File: src/rtl/present_avalon.sv
// Avalon-MM register front-end for the PRESENT-128 encryption core.
// Holds key/plaintext operands, sequences the core start/eoc handshake, captures the
// ciphertext and counts the cycles an operation spends running.
// Optional feature: define PRESENT_AVALON_IRQ_EN to build the IE bit and the level irq.
module present_avalon #(
  parameter int unsigned CNT_W = 16
) (
  input  logic         clk,
  input  logic         nrst,
  input  logic [3:0]   address,
  input  logic         read,
  input  logic         write,
  input  logic [31:0]  writedata,
  output logic [31:0]  readdata,
  output logic         readdatavalid,
  output logic         irq,
  output logic         core_start,
  input  logic         core_eoc,
  output logic [63:0]  core_plaintext,
  output logic [127:0] core_key,
  input  logic [63:0]  core_ciphertext
);

  typedef enum logic [1:0] {StIdle, StLaunch, StRun} state_e;

  state_e             state_q, state_d;
  logic [3:0][31:0]   key_q;
  logic [1:0][31:0]   pt_q;
  logic [1:0][31:0]   ct_q;
  logic               done_q;
  logic [CNT_W-1:0]   cycles_q;
  logic               eoc_q;
  logic [31:0]        readdata_q;
  logic [31:0]        rdata_d;
  logic               rvalid_q;
  logic               ie;

  logic busy;
  logic complete;
  logic start_req;
  logic wr_ctrl;
  logic wr_status;

  assign busy      = (state_q != StIdle);
  assign wr_ctrl   = write && (address == 4'd8);
  assign wr_status = write && (address == 4'd9);
  assign start_req = wr_ctrl && writedata[0] && !busy;
  // Only a fresh rising edge counts; eoc left high by the previous operation is ignored.
  assign complete  = (state_q == StRun) && core_eoc && !eoc_q;

  assign core_key       = key_q;
  assign core_plaintext = pt_q;
  assign readdata       = readdata_q;
  assign readdatavalid  = rvalid_q;

  // Next-state logic and the one-cycle start pulse.
  always_comb begin
    state_d    = state_q;
    core_start = 1'b0;
    unique case (state_q)
      StIdle:   if (start_req) state_d = StLaunch;
      StLaunch: begin
        core_start = 1'b1;
        state_d    = StRun;
      end
      StRun:    if (complete) state_d = StIdle;
      default:  state_d = StIdle;
    endcase
  end

  // FSM state and eoc edge-detect flop.
  always_ff @(posedge clk) begin
    if (!nrst) begin
      state_q <= StIdle;
      eoc_q   <= 1'b0;
    end else begin
      state_q <= state_d;
      eoc_q   <= core_eoc;
    end
  end

  // Operand registers; frozen while an operation is in flight.
  always_ff @(posedge clk) begin
    if (!nrst) begin
      key_q <= '0;
      pt_q  <= '0;
    end else if (write && !busy) begin
      if (address[3:2] == 2'b00) key_q[address[1:0]] <= writedata;
      else if (address[3:1] == 3'b010) pt_q[address[0]] <= writedata;
    end
  end

  // Result capture, sticky DONE (set beats W1C) and saturating cycle counter.
  always_ff @(posedge clk) begin
    if (!nrst) begin
      ct_q     <= '0;
      done_q   <= 1'b0;
      cycles_q <= '0;
    end else begin
      if (complete) ct_q <= core_ciphertext;

      if (start_req)                      done_q <= 1'b0;
      else if (complete)                  done_q <= 1'b1;
      else if (wr_status && writedata[1]) done_q <= 1'b0;

      if (start_req) cycles_q <= '0;
      else if ((state_q == StRun) && (cycles_q != '1)) cycles_q <= cycles_q + CNT_W'(1);
    end
  end

`ifdef PRESENT_AVALON_IRQ_EN
  logic ie_q;
  logic irq_q;

  // Interrupt enable stays writable while busy.
  always_ff @(posedge clk) begin
    if (!nrst)        ie_q <= 1'b0;
    else if (wr_ctrl) ie_q <= writedata[1];
  end

  // Registered level interrupt, trails DONE by one cycle.
  always_ff @(posedge clk) begin
    if (!nrst) irq_q <= 1'b0;
    else       irq_q <= done_q & ie_q;
  end

  assign ie  = ie_q;
  assign irq = irq_q;
`else
  assign ie  = 1'b0;
  assign irq = 1'b0;
`endif

  // Read mux over the current (pre-write) register contents.
  always_comb begin
    rdata_d = '0;
    case (address)
      4'd0, 4'd1, 4'd2, 4'd3: rdata_d = key_q[address[1:0]];
      4'd4, 4'd5:             rdata_d = pt_q[address[0]];
      4'd6, 4'd7:             rdata_d = ct_q[address[0]];
      4'd8:                   rdata_d = {30'd0, ie, 1'b0};
      4'd9:                   rdata_d = {30'd0, done_q, busy};
      4'd10:                  rdata_d = 32'(cycles_q);
      default:                rdata_d = '0;
    endcase
  end

  // Fixed one-cycle read latency.
  always_ff @(posedge clk) begin
    if (!nrst) begin
      readdata_q <= '0;
      rvalid_q   <= 1'b0;
    end else begin
      rvalid_q <= read;
      if (read) readdata_q <= rdata_d;
    end
  end

endmodule

File: config.mk
export PLATFORM = ihp-sg13g2
export DESIGN_NAME = present_avalon
export DESIGN_NICKNAME = d
export VERILOG_FILES = /design/src/rtl/present_avalon.sv
export SDC_FILE = /design/constraint.sdc
export NUM_CORES = 1
export LEC_CHECK = 0
export ABC_AREA = 1
export BUFFER_PORTS_ARGS = -buffer_cell sg13g2_buf_2
export CAP_MARGIN = 20
export CORE_UTILIZATION = 40
export CTS_CLUSTER_DIAMETER = 50
export CTS_CLUSTER_SIZE = 7
export DETAILED_ROUTE_END_ITERATION = 10
export GPL_ROUTABILITY_DRIVEN = 1
export MAX_ROUTING_LAYER = Metal4
export PLACE_DENSITY = 0.75
export SYNTH_ARGS = -nofsm -noshare
export SYNTH_HDL_FRONTEND = slang
export SYNTH_SLANG_ARGS = --single-unit
export TNS_END_PERCENT = 5
File: constraint.sdc
create_clock -name clk -period 1.5 [get_ports clk]
set_input_delay 0.3 -clock clk [delete_from_list [all_inputs] [get_ports clk]]
set_output_delay 0.3 -clock clk [all_outputs]
set_load 0.03 [all_outputs]
==> results_dict.tcl, run 1 <==
set metrics [dict create \
    wirelength_um 80100 \
    cp_data_arrival_time_ns 1.82 \
    tightest_slew_ns 0.237 \
    synth_top_area_share_pct 55.7 \
    initial_utilization_pct 40.6 \
    drc 0 \
    cts_hold_buf 0 \
    numPlacedInstances 2540 \
    area_delta_synth_final_pct 36.6 \
    antenna_found_initial 0 \
    pin_count 332 \
    yosysTopAreaCell "dfrbpq_1" \
    status "finished with violations" \
    placementRows 68 \
    ys_warn_count 1 \
    die-height_um 296 \
    fp.coreArea_mm2 0.0669 \
    cp_top_family "simple AND/OR/NAND/NOR gates" \
    synthCells 1792 \
    hp-class "in -> reg" \
    slew_headroom_pct 90.6 \
    r2r_cells 11 \
    ys_ff_latch 309 \
    portBuffers 330 \
    hold_viol_final 0 \
    layout.nets 2718 \
    htreeDepth 3 \
    power_density_mw_per_mm2 590 \
    slew_viol_final 0 \
    cts_sinks 309 \
    critical_path_buf_inv_count 3 \
    drtIter0Drc 1100 \
    period_share_pct 108 \
    synth.area.top_cells "dfrbpq_1, a21oi_1, o21ai_1" \
    cts_tree "built" \
    synth_area_per_cell_um2 15.2 \
    setup_violations 16 \
    worstPathMaxFanout 4 \
    cp-end-kind "register" \
    grt_pass1_wl_um 116000 \
    place_congestion 0.709 \
    hpwl_um 65600 \
    yosysSeqAreaShare_pct 55.7 \
    cp-start-kind "register" \
    num_antenna_cells 0 \
    drv_fanout 0 \
    tap_cells 0 \
    ys_types 25 \
    grt_pass1_vias 15000 \
    wl_per_cell_um 30.3 \
    die_x_um 296 \
    clock_latency_ns 0.34 \
    fin_cells 2643 \
    fmax_mhz 615 \
    viasPerCell 5.70 \
    cp.required_ns 1.69 \
    layout_setup_ws_ns -0.125 \
    period_minus_slack_ns 1.62 \
    p_leak_nw 2100 \
    rsz0062_at_grt "true" \
    cts-buffers-inserted 63 \
    grt_remaining_overflow 0 \
    root_buffer "buf_8" \
    cap_violations 0 \
    path_cells "nand2_2 > nor3_2 > nand4_1 > nor3_2 > nand3_1 > buf_1 > buf_1 > nor4_1 > buf_2 > nand3_1 > a21oi_1" \
    violations "negative setup slack" \
    clk_pin_slew_ns 0.03 \
    dr.pass1.iters 7 \
    die_area_mm2 0.0874 \
    grt_max_degree 9 \
    clock_skew_ns 0.0109 \
    path_class "reg -> reg" \
    drive_gt1_share_pct 20.5 \
    crit_cells 11 \
    vias 15100 \
    whs_ns 0.144 \
    critical_path.max_stage_delay_ns 0.19 \
    hold_path_depth 3 \
    ir_drop_v 0.0122 \
    slowest_stage "dfrbpq_2" \
    grt_util_all_layers_pct 16.1 \
    drtAntennaViolNets 0 \
    clock_path_buffers 3 \
    syn_area_mm2 0.0272 \
]
==> worst register-to-register path: cells and delay by family, from the launching register on <==
family          cells  stage delay [ns]
compound gates      1             0.12
simple gates        7             0.84
buf+inv             3             0.33
flops               1             0.19
==> where the power goes <==
group	total, W	internal [W]	switching, W
clock	0.00928	0.00637	0.00291
combinational	0.00117	0.000366	0.000802
sequential	0.0115	0.0114	0.0000905
==> cell usage after synthesis <==
master and instances:
xnor2_1 8, nand2b_1 1, nand2_1 103, buf_2 1
o21ai_1 294, dfrbpq_1 309, a22oi_1 96, a221oi_1 1
nor3_2 3, nor2_1 96, tiehi 1, nor4_1 18
nand4_1 1, inv_2 1, nand3b_1 1, nand2_2 2
buf_1 171, tielo 1, inv_1 291, buf_8 1
a21oi_1 345, nor2b_1 10, nor3_1 18, and3_1 1
nand3_1 18
==> area by class of cell <==
| type | count | area [µm²] |
|---|---|---|
| inverters | 292 | 1590 |
| repair buffers | 621 | 5820 |
| multi-input cells | 1016 | 9180 |
| tie cells | 310 | 2250 |
| clock inverters | 22 | 154 |
| flip-flops and latches | 309 | 15100 |
| fillers | 3628 | 29800 |
| clock buffers | 73 | 2980 |
==> per-layer routing <==
metal | up-vias | GRT usage [%] | routed length, µm | part of all wire [%]
Metal1 | 7571 | - | - | -
Metal2 | 6867 | 27.0 | 37400 | 47
Metal3 | 626 | 19.6 | 37600 | 47
Metal4 | 0 | 0.666 | 5060 | 6.3
Metal5 | - | - | 0 | 0
==> cells in the final DEF (no fill, tap or decap), drive strengths merged <==
cell	instances
a21oi	345
a221oi	1
a22oi	96
and3	1
buf	694
dfrbpq	309
inv	314
nand2	105
nand2b	1
nand3	18
nand3b	1
nand4	1
nor2	96
nor2b	10
nor3	21
nor4	18
o21ai	294
tiehi	309
tielo	1
xnor2	8
==> registers in the layout (all words and copies together), names as in the netlist <==
register	flops
core_plaintext	64
state_q	2
done_q	1
eoc_q	1
ct_q	64
readdata	32
core_key	128
readdatavalid	1
cycles_q	16
==> stage by stage <==
stage	area (µm²)	setup TNS (ns)	util (%)	setup slack (ns)	total power, W
final	37100	-0.913	55.5	-0.125	0.0219
after global routing	37100	-2.52	55.5	-0.221	0.0224
after CTS	37000	0	55.3	0.00578	0.0219
after detailed placement	33800	-0.105	50.6	-0.0337	0.0127
after global placement	33800	0	50.6	0.000901	0.0127
after floorplan	29400	-0.725	-	-0.0694	0.0121
==> timing repair <==
action | 4_1_cts | 5_1_grt
endpoints found under the setup margin | 1 | 16
pin swaps | 0 | 5
hold endpoints to repair | 0 | 0
setup buffers | 1 | 7
gates resized for setup | 0 | 15
==> path summary, 6_finish.rpt <==
kind | from | end | slack (ns)
worst max register to register | cycles_q[1] | cycles_q[15] | -0.12
worst min-delay path | core_eoc | eoc_q | 0.14
worst min register to register | ct_q[22] | ct_q[22] | 0.29
worst max-delay path | cycles_q[1] | cycles_q[15] | -0.12
==> kinds of logic (layout without fill, tap and decap cells) <==
kind of cell    Yosys count  after routing  synth area share, %
other cells               2            310               0.0534
flops                   309            309                 55.7
buf+inv                 465           1008                 10.5
compound gates          736            736                 25.2
simple gates            272            272                 8.00
xor+xnor                  8              8                0.428
(Power assumes the default switching activity.)
==> run 2: changes to the inputs <==
--- a/config.mk
+++ b/config.mk
@@ -6,8 +6,10 @@
 export NUM_CORES = 1
 export LEC_CHECK = 0
 export ABC_AREA = 1
+export ABC_CLOCK_PERIOD_IN_PS = 1500
 export BUFFER_PORTS_ARGS = -buffer_cell sg13g2_buf_2
 export CAP_MARGIN = 20
+export CORE_ASPECT_RATIO = 0.8
 export CORE_UTILIZATION = 40
 export CTS_CLUSTER_DIAMETER = 50
 export CTS_CLUSTER_SIZE = 7
==> run 2 against run 1 <==
Compared with the run above:
- the run now ends clean
- critical endpoint is now cycles_q[10]
- die area rose by 0.13%
- first-iteration DRC count is 22% lower
- critical path type unchanged
- sequential cell count unchanged
==> results_dict.tcl, run 2 (synthesis results as in run 1) <==
set metrics [dict create \
    tightest_slew_ns 0.465 \
    grt_pass1_wl_um 117000 \
    hold_viol_final 0 \
    cp_top_family "simple AND/OR/NAND/NOR gates" \
    critical_path_buf_inv_count 2 \
    r2r_cells 11 \
    fmax_mhz 674 \
    place_area_mm2 0.0335 \
    cap_violations 0 \
    vias 14900 \
    cp-start-kind "register" \
    slew_headroom_pct 81.5 \
    wirelength_um 81600 \
    slowest_stage "dfrbpq_2" \
    drive_gt1_share_pct 19.6 \
    portBuffers 330 \
    path_cells "nand2_2 > nor3_2 > nand4_1 > nor3_2 > nand3_1 > nor3_2 > nand3_1 > buf_4 > buf_2 > nand3_1 > a21oi_2" \
    place_congestion 0.716 \
    clock_latency_ns 0.28 \
    setup-tns-final_ns 0 \
    path_class "reg -> reg" \
    grt_max_degree 9 \
    final_common_cell "buf_2" \
    final_area_mm2 0.0368 \
    seq_area_mm2 0.0151 \
    wl_metal3_um 40100 \
    wl_metal2_um 38700 \
    cts_sinks 309 \
    slew_viol_final 0 \
    status "complete, no violations" \
    period_minus_slack_ns 1.48 \
    rr_endpoint "cycles_q[10]" \
    wl_per_cell_um 31.3 \
    dr.pass1.iters 5 \
    pin_count 332 \
    num_antenna_cells 0 \
    power_density_mw_per_mm2 601 \
    hp-class "in -> reg" \
    drtAntennaViolNets 0 \
    antenna_found_initial 0 \
    area_delta_synth_final_pct 35.5 \
    startpoint "cycles_q[1]" \
    period_share_pct 98.9 \
    numPlacedInstances 2514 \
    cp.required_ns 1.65 \
    layout_setup_ws_ns 0.0164 \
    fin_cells 2607 \
    initial_utilization_pct 40.5 \
    placementRows 61 \
    viasPerCell 5.70 \
    worstPathMaxFanout 8 \
    min_from "core_eoc" \
    fillerInstances 3726 \
    grt_pass1_vias 15000 \
    clock_skew_ns 0.00851 \
    hold_path_depth 3 \
    final_cell_mix "buf_2, a21oi_1, tiehi" \
    multi_input_area_mm2 0.00919 \
    cp_data_arrival_time_ns 1.64 \
    dr_wl_metal4_um 2740 \
    drv_fanout 0 \
    root_buffer "buf_16" \
    p_leak_nw 2120 \
    rsz0062_at_grt "true" \
    hpwl_um 66600 \
    layout.nets 2685 \
    cts_tree "built" \
    drc 0 \
    cp-end-kind "register" \
    setup_violations 0 \
    clk_pin_slew_ns 0.02 \
    critical_path.max_stage_delay_ns 0.20 \
    grt_remaining_overflow 0 \
    min_to "eoc_q" \
    rr_startpoint "cycles_q[1]" \
    post-place-ws_ns -0.156 \
    ir_drop_v 0.0126 \
    largest_reg_flops 128 \
    clock_path_buffers 3 \
    r2r_slack_ns 0.02 \
    die_area_mm2 0.0875 \
    die_x_um 326 \
    die-height_um 268 \
    cts-buffers-inserted 59 \
    fp.coreArea_mm2 0.0671 \
    grt_util_all_layers_pct 16.3 \
    tap_cells 0 \
    htreeDepth 3 \
    drtIter0Drc 857 \
]
-- run 2: changes by cell type in the layout (fill, tap and decap cells not counted), sizes merged --
| cell | before | now |
|---|---|---|
| buf | 694 | 661 |
| inv | 314 | 311 |
-- run 2: stage by stage --
| stage | power, W | hold WS [ns] | utilization (%) |
|---|---|---|---|
| after floorplan | 0.0121 | 0.265 | - |
| after global placement | 0.0126 | 0.279 | 50.0 |
| after detailed placement | 0.0127 | 0.282 | 50.0 |
| after CTS | 0.0221 | 0.148 | 54.7 |
| after global routing | 0.0226 | 0.152 | 54.9 |
| final | 0.0221 | 0.181 | 54.9 |
-- run 2: power by group --
group | total [W] | internal (W) | switching, W
clock network | 0.00951 | 0.00657 | 0.00293
registers | 0.0115 | 0.0114 | 0.0000881
logic | 0.00116 | 0.000356 | 0.000808
total | 0.0221 | 0.0183 | 0.00383
-- run 2: final cells by class --
| class | count | area share (%) |
|---|---|---|
| clock buffer | 69 | 8.33 |
| clock inverter | 19 | 0.320 |
| inverter | 292 | 4.33 |
| multi-input combinational | 1016 | 25.0 |
| sequential | 309 | 41.1 |
| tie | 310 | 6.11 |
| timing repair buffer | 592 | 14.8 |
-- run 2: how the worst max path moves through the flow --
stage / to / slack, ns / cells past startpoint
2_1_floorplan: cycles_q[0] / -0.07 / 11
3_3_place_gp: readdata[9] / -0.08 / 9
3_5_place_dp: readdata[9] / -0.16 / 9
4_1_cts: cycles_q[10] / 0.007 / 11
5_1_grt: cycles_q[11] / -0.11 / 11
6_report: cycles_q[10] / 0.02 / 11
-- run 2: tightest hold or removal path, cell delays in order --
cell and delay, ns:
buf_2 0.07, nand2_1 0.03, inv_1 0.02
-- run 2: layer usage --
layer	GRT usage, %	vias up	share of wire (%)
Metal1	-	7484	-
Metal2	26.4	6962	47
Metal3	21.1	421	49
Metal4	0.0486	0	3.4
Metal5	-	-	0
-- run 2: repair_timing --
item / in CTS / in global routing
setup endpoints to repair: 3 / 53
pin swaps: 0 / 1
resized for setup: 2 / 19
hold buffers: 0 / 0
setup buffers: 0 / 5
==> run 3: changes to the inputs <==
--- a/config.mk
+++ b/config.mk
@@ -7,16 +7,16 @@
 export LEC_CHECK = 0
 export ABC_AREA = 1
 export ABC_CLOCK_PERIOD_IN_PS = 1500
-export BUFFER_PORTS_ARGS = -buffer_cell sg13g2_buf_2
 export CAP_MARGIN = 20
 export CORE_ASPECT_RATIO = 0.8
 export CORE_UTILIZATION = 40
 export CTS_CLUSTER_DIAMETER = 50
 export CTS_CLUSTER_SIZE = 7
 export DETAILED_ROUTE_END_ITERATION = 10
+export DONT_BUFFER_PORTS = 1
 export GPL_ROUTABILITY_DRIVEN = 1
 export MAX_ROUTING_LAYER = Metal4
-export PLACE_DENSITY = 0.75
+export PLACE_DENSITY = 0.69
 export SYNTH_ARGS = -nofsm -noshare
 export SYNTH_HDL_FRONTEND = slang
 export SYNTH_SLANG_ARGS = --single-unit
==> run 3 against run 2 <==
Compared with the run above:
- global-route usage decreased by 0.49 points
- maximum frequency increased by 0.18%
- critical path depth unchanged
- first-iteration DRC count increased by 0.93%
- routed wire length decreased by 4.7%
- critical endpoint is now cycles_q[3]
- largest cell class unchanged
- largest power group unchanged
- highest routed layer unchanged
==> results_dict.tcl, run 3 (synthesis results as in run 1) <==
set metrics [dict create \
    status "complete, no violations" \
    num_antenna_cells 0 \
    drtIter0Drc 865 \
    place_area_mm2 0.0301 \
    critical_path.max_stage_delay_ns 0.18 \
    totalPowerFinal_w 0.0217 \
    root_buffer "buf_16" \
    grt_util_all_layers_pct 15.8 \
    cts_hold_buf 0 \
    dr_wl_metal4_um 2150 \
    fin_cells 2220 \
    setup-tns-final_ns 0 \
    clock_latency_ns 0.28 \
    viasPerCell 5.96 \
    numPlacedInstances 2131 \
    final_common_cell "a21oi_1" \
    cp-end-kind "register" \
    die_x_um 326 \
    cp_common_cell "nor3_2" \
    hold_viol_final 0 \
    area_delta_synth_final_pct 23.0 \
    wirelength_um 77800 \
    ir_drop_v 0.0328 \
    slew_viol_final 0 \
    drtAntennaViolNets 0 \
    drive_gt1_share_pct 8.33 \
    tightest_slew_ns 0.415 \
    cp-start-kind "register" \
    setup_violations 0 \
    slew_headroom_pct 83.4 \
    htreeDepth 3 \
    vias 13200 \
    clock_skew_ns 0.00496 \
    die_area_mm2 0.0875 \
    slowest_stage "dfrbpq_1" \
    p_leak_nw 2290 \
    fmax_mhz 675 \
    rsz0062_at_grt "true" \
    fp.coreArea_mm2 0.0671 \
    place_congestion 0.719 \
    largest_reg_flops 128 \
    hp-class "in -> reg" \
    power_density_mw_per_mm2 650 \
    period_share_pct 98.7 \
    fillerInstances 3830 \
    path_class "reg -> reg" \
    clock_path_buffers 3 \
    cts-buffers-inserted 61 \
    wl_per_cell_um 35.0 \
    cap_violations 0 \
    r2r_slack_ns 0.02 \
    clk_pin_slew_ns 0.02 \
    initial_utilization_pct 40.5 \
    wl_metal2_um 36400 \
    tap_cells 0 \
    dr.pass1.iters 5 \
    pwr-share-clk_pct 43.7 \
    portBuffers 0 \
    hpwl_um 61600 \
    grt_remaining_overflow 0 \
    seqPwrFrac_pct 53.6 \
    routed.top_layer "Metal4" \
    pin_count 332 \
    drc 0 \
    wl_metal3_um 39200 \
    p_int_w 0.0181 \
    final_area_mm2 0.0334 \
    power_frac_comb_pct 2.7 \
    worstPathMaxFanout 8 \
    placementRows 61 \
    grt_pass1_wl_um 111000 \
    cp_data_arrival_time_ns 1.64 \
    drv_fanout 0 \
    path_cells "nand2_2 > nor3_2 > nand4_1 > nor3_2 > nand3_1 > nor3_2 > nand3_1 > buf_2 > buf_1 > a21oi_1 > nor2_1" \
    cp.required_ns 1.66 \
    period_minus_slack_ns 1.48 \
    p_sw_share_pct 16.6 \
    cts_sinks 309 \
    die-height_um 268 \
    grt_max_degree 292 \
    p_switching_w 0.00360 \
    grt_pass1_vias 13200 \
    antenna_found_initial 0 \
    layout.nets 2301 \
    final_cell_mix "a21oi_1, tiehi, dfrbpq_1" \
    cts_tree "built" \
]
-- run 3: changes by cell type in the layout (fill, tap and decap cells not counted), sizes merged --
cell	previous run	this run
buf	661	274
-- run 3: final cells by class --
type                       instances  area, µm²  share of cell area, %
inverter                         292       1590                   4.76
clock buffer                      68       3040                   9.10
multi-input combinational       1016       9170                   27.5
sequential                       309      15100                   45.3
clock inverter                    19        149                  0.445
timing repair buffer             206       2060                   6.16
tie                              310       2250                   6.74
-- run 3: worst paths after layout --
kind,start,to,cells past startpoint
max,cycles_q[0],cycles_q[3],11
min,core_eoc,eoc_q,2
max reg2reg,cycles_q[0],cycles_q[3],11
min reg2reg,ct_q[29],ct_q[29],2
-- run 3: repair_timing --
item                       in CTS  in global routing
pin swaps                       0                  1
setup buffers                   0                  2
setup endpoints to repair       6                 22
resized for setup               2                 15
-- run 3: stage by stage --
step / setup slack (ns) / utilization, % / hold WS [ns]
5_1_grt: -0.122 / 49.8 / 0.0677
6_report: 0.0191 / 49.8 / 0.104
3_3_place_gp: -0.0255 / 44.9 / 0.276
2_1_floorplan: -0.0694 / - / 0.265
3_5_place_dp: -0.249 / 44.9 / 0.282
4_1_cts: 0.0259 / 49.7 / 0.0698
-- run 3: worst max-delay path: cells and delay by family (launching register included) --
family	cells	cell delay, ns
compound gates	1	0.08
buf+inv	2	0.23
flops	1	0.18
simple gates	8	0.87
-- run 3: metal layers --
layer / vias up / global-route usage (%)
Metal1: 6726 / -
Metal2: 6183 / 25.1
Metal3: 333 / 20.9
Metal4: 0 / 0
Metal5: - / -
-- run 3: power groups by stage --
stage | Clock [W] | Combinational [W] | Sequential [W]
2_1_floorplan | 0 | 0.000488 | 0.0116
3_3_place_gp | 0 | 0.000542 | 0.0117
3_5_place_dp | 0 | 0.000559 | 0.0117
4_1_cts | 0.00952 | 0.000563 | 0.0116
5_1_grt | 0.00986 | 0.000672 | 0.0116
6_report | 0.00950 | 0.000576 | 0.0116
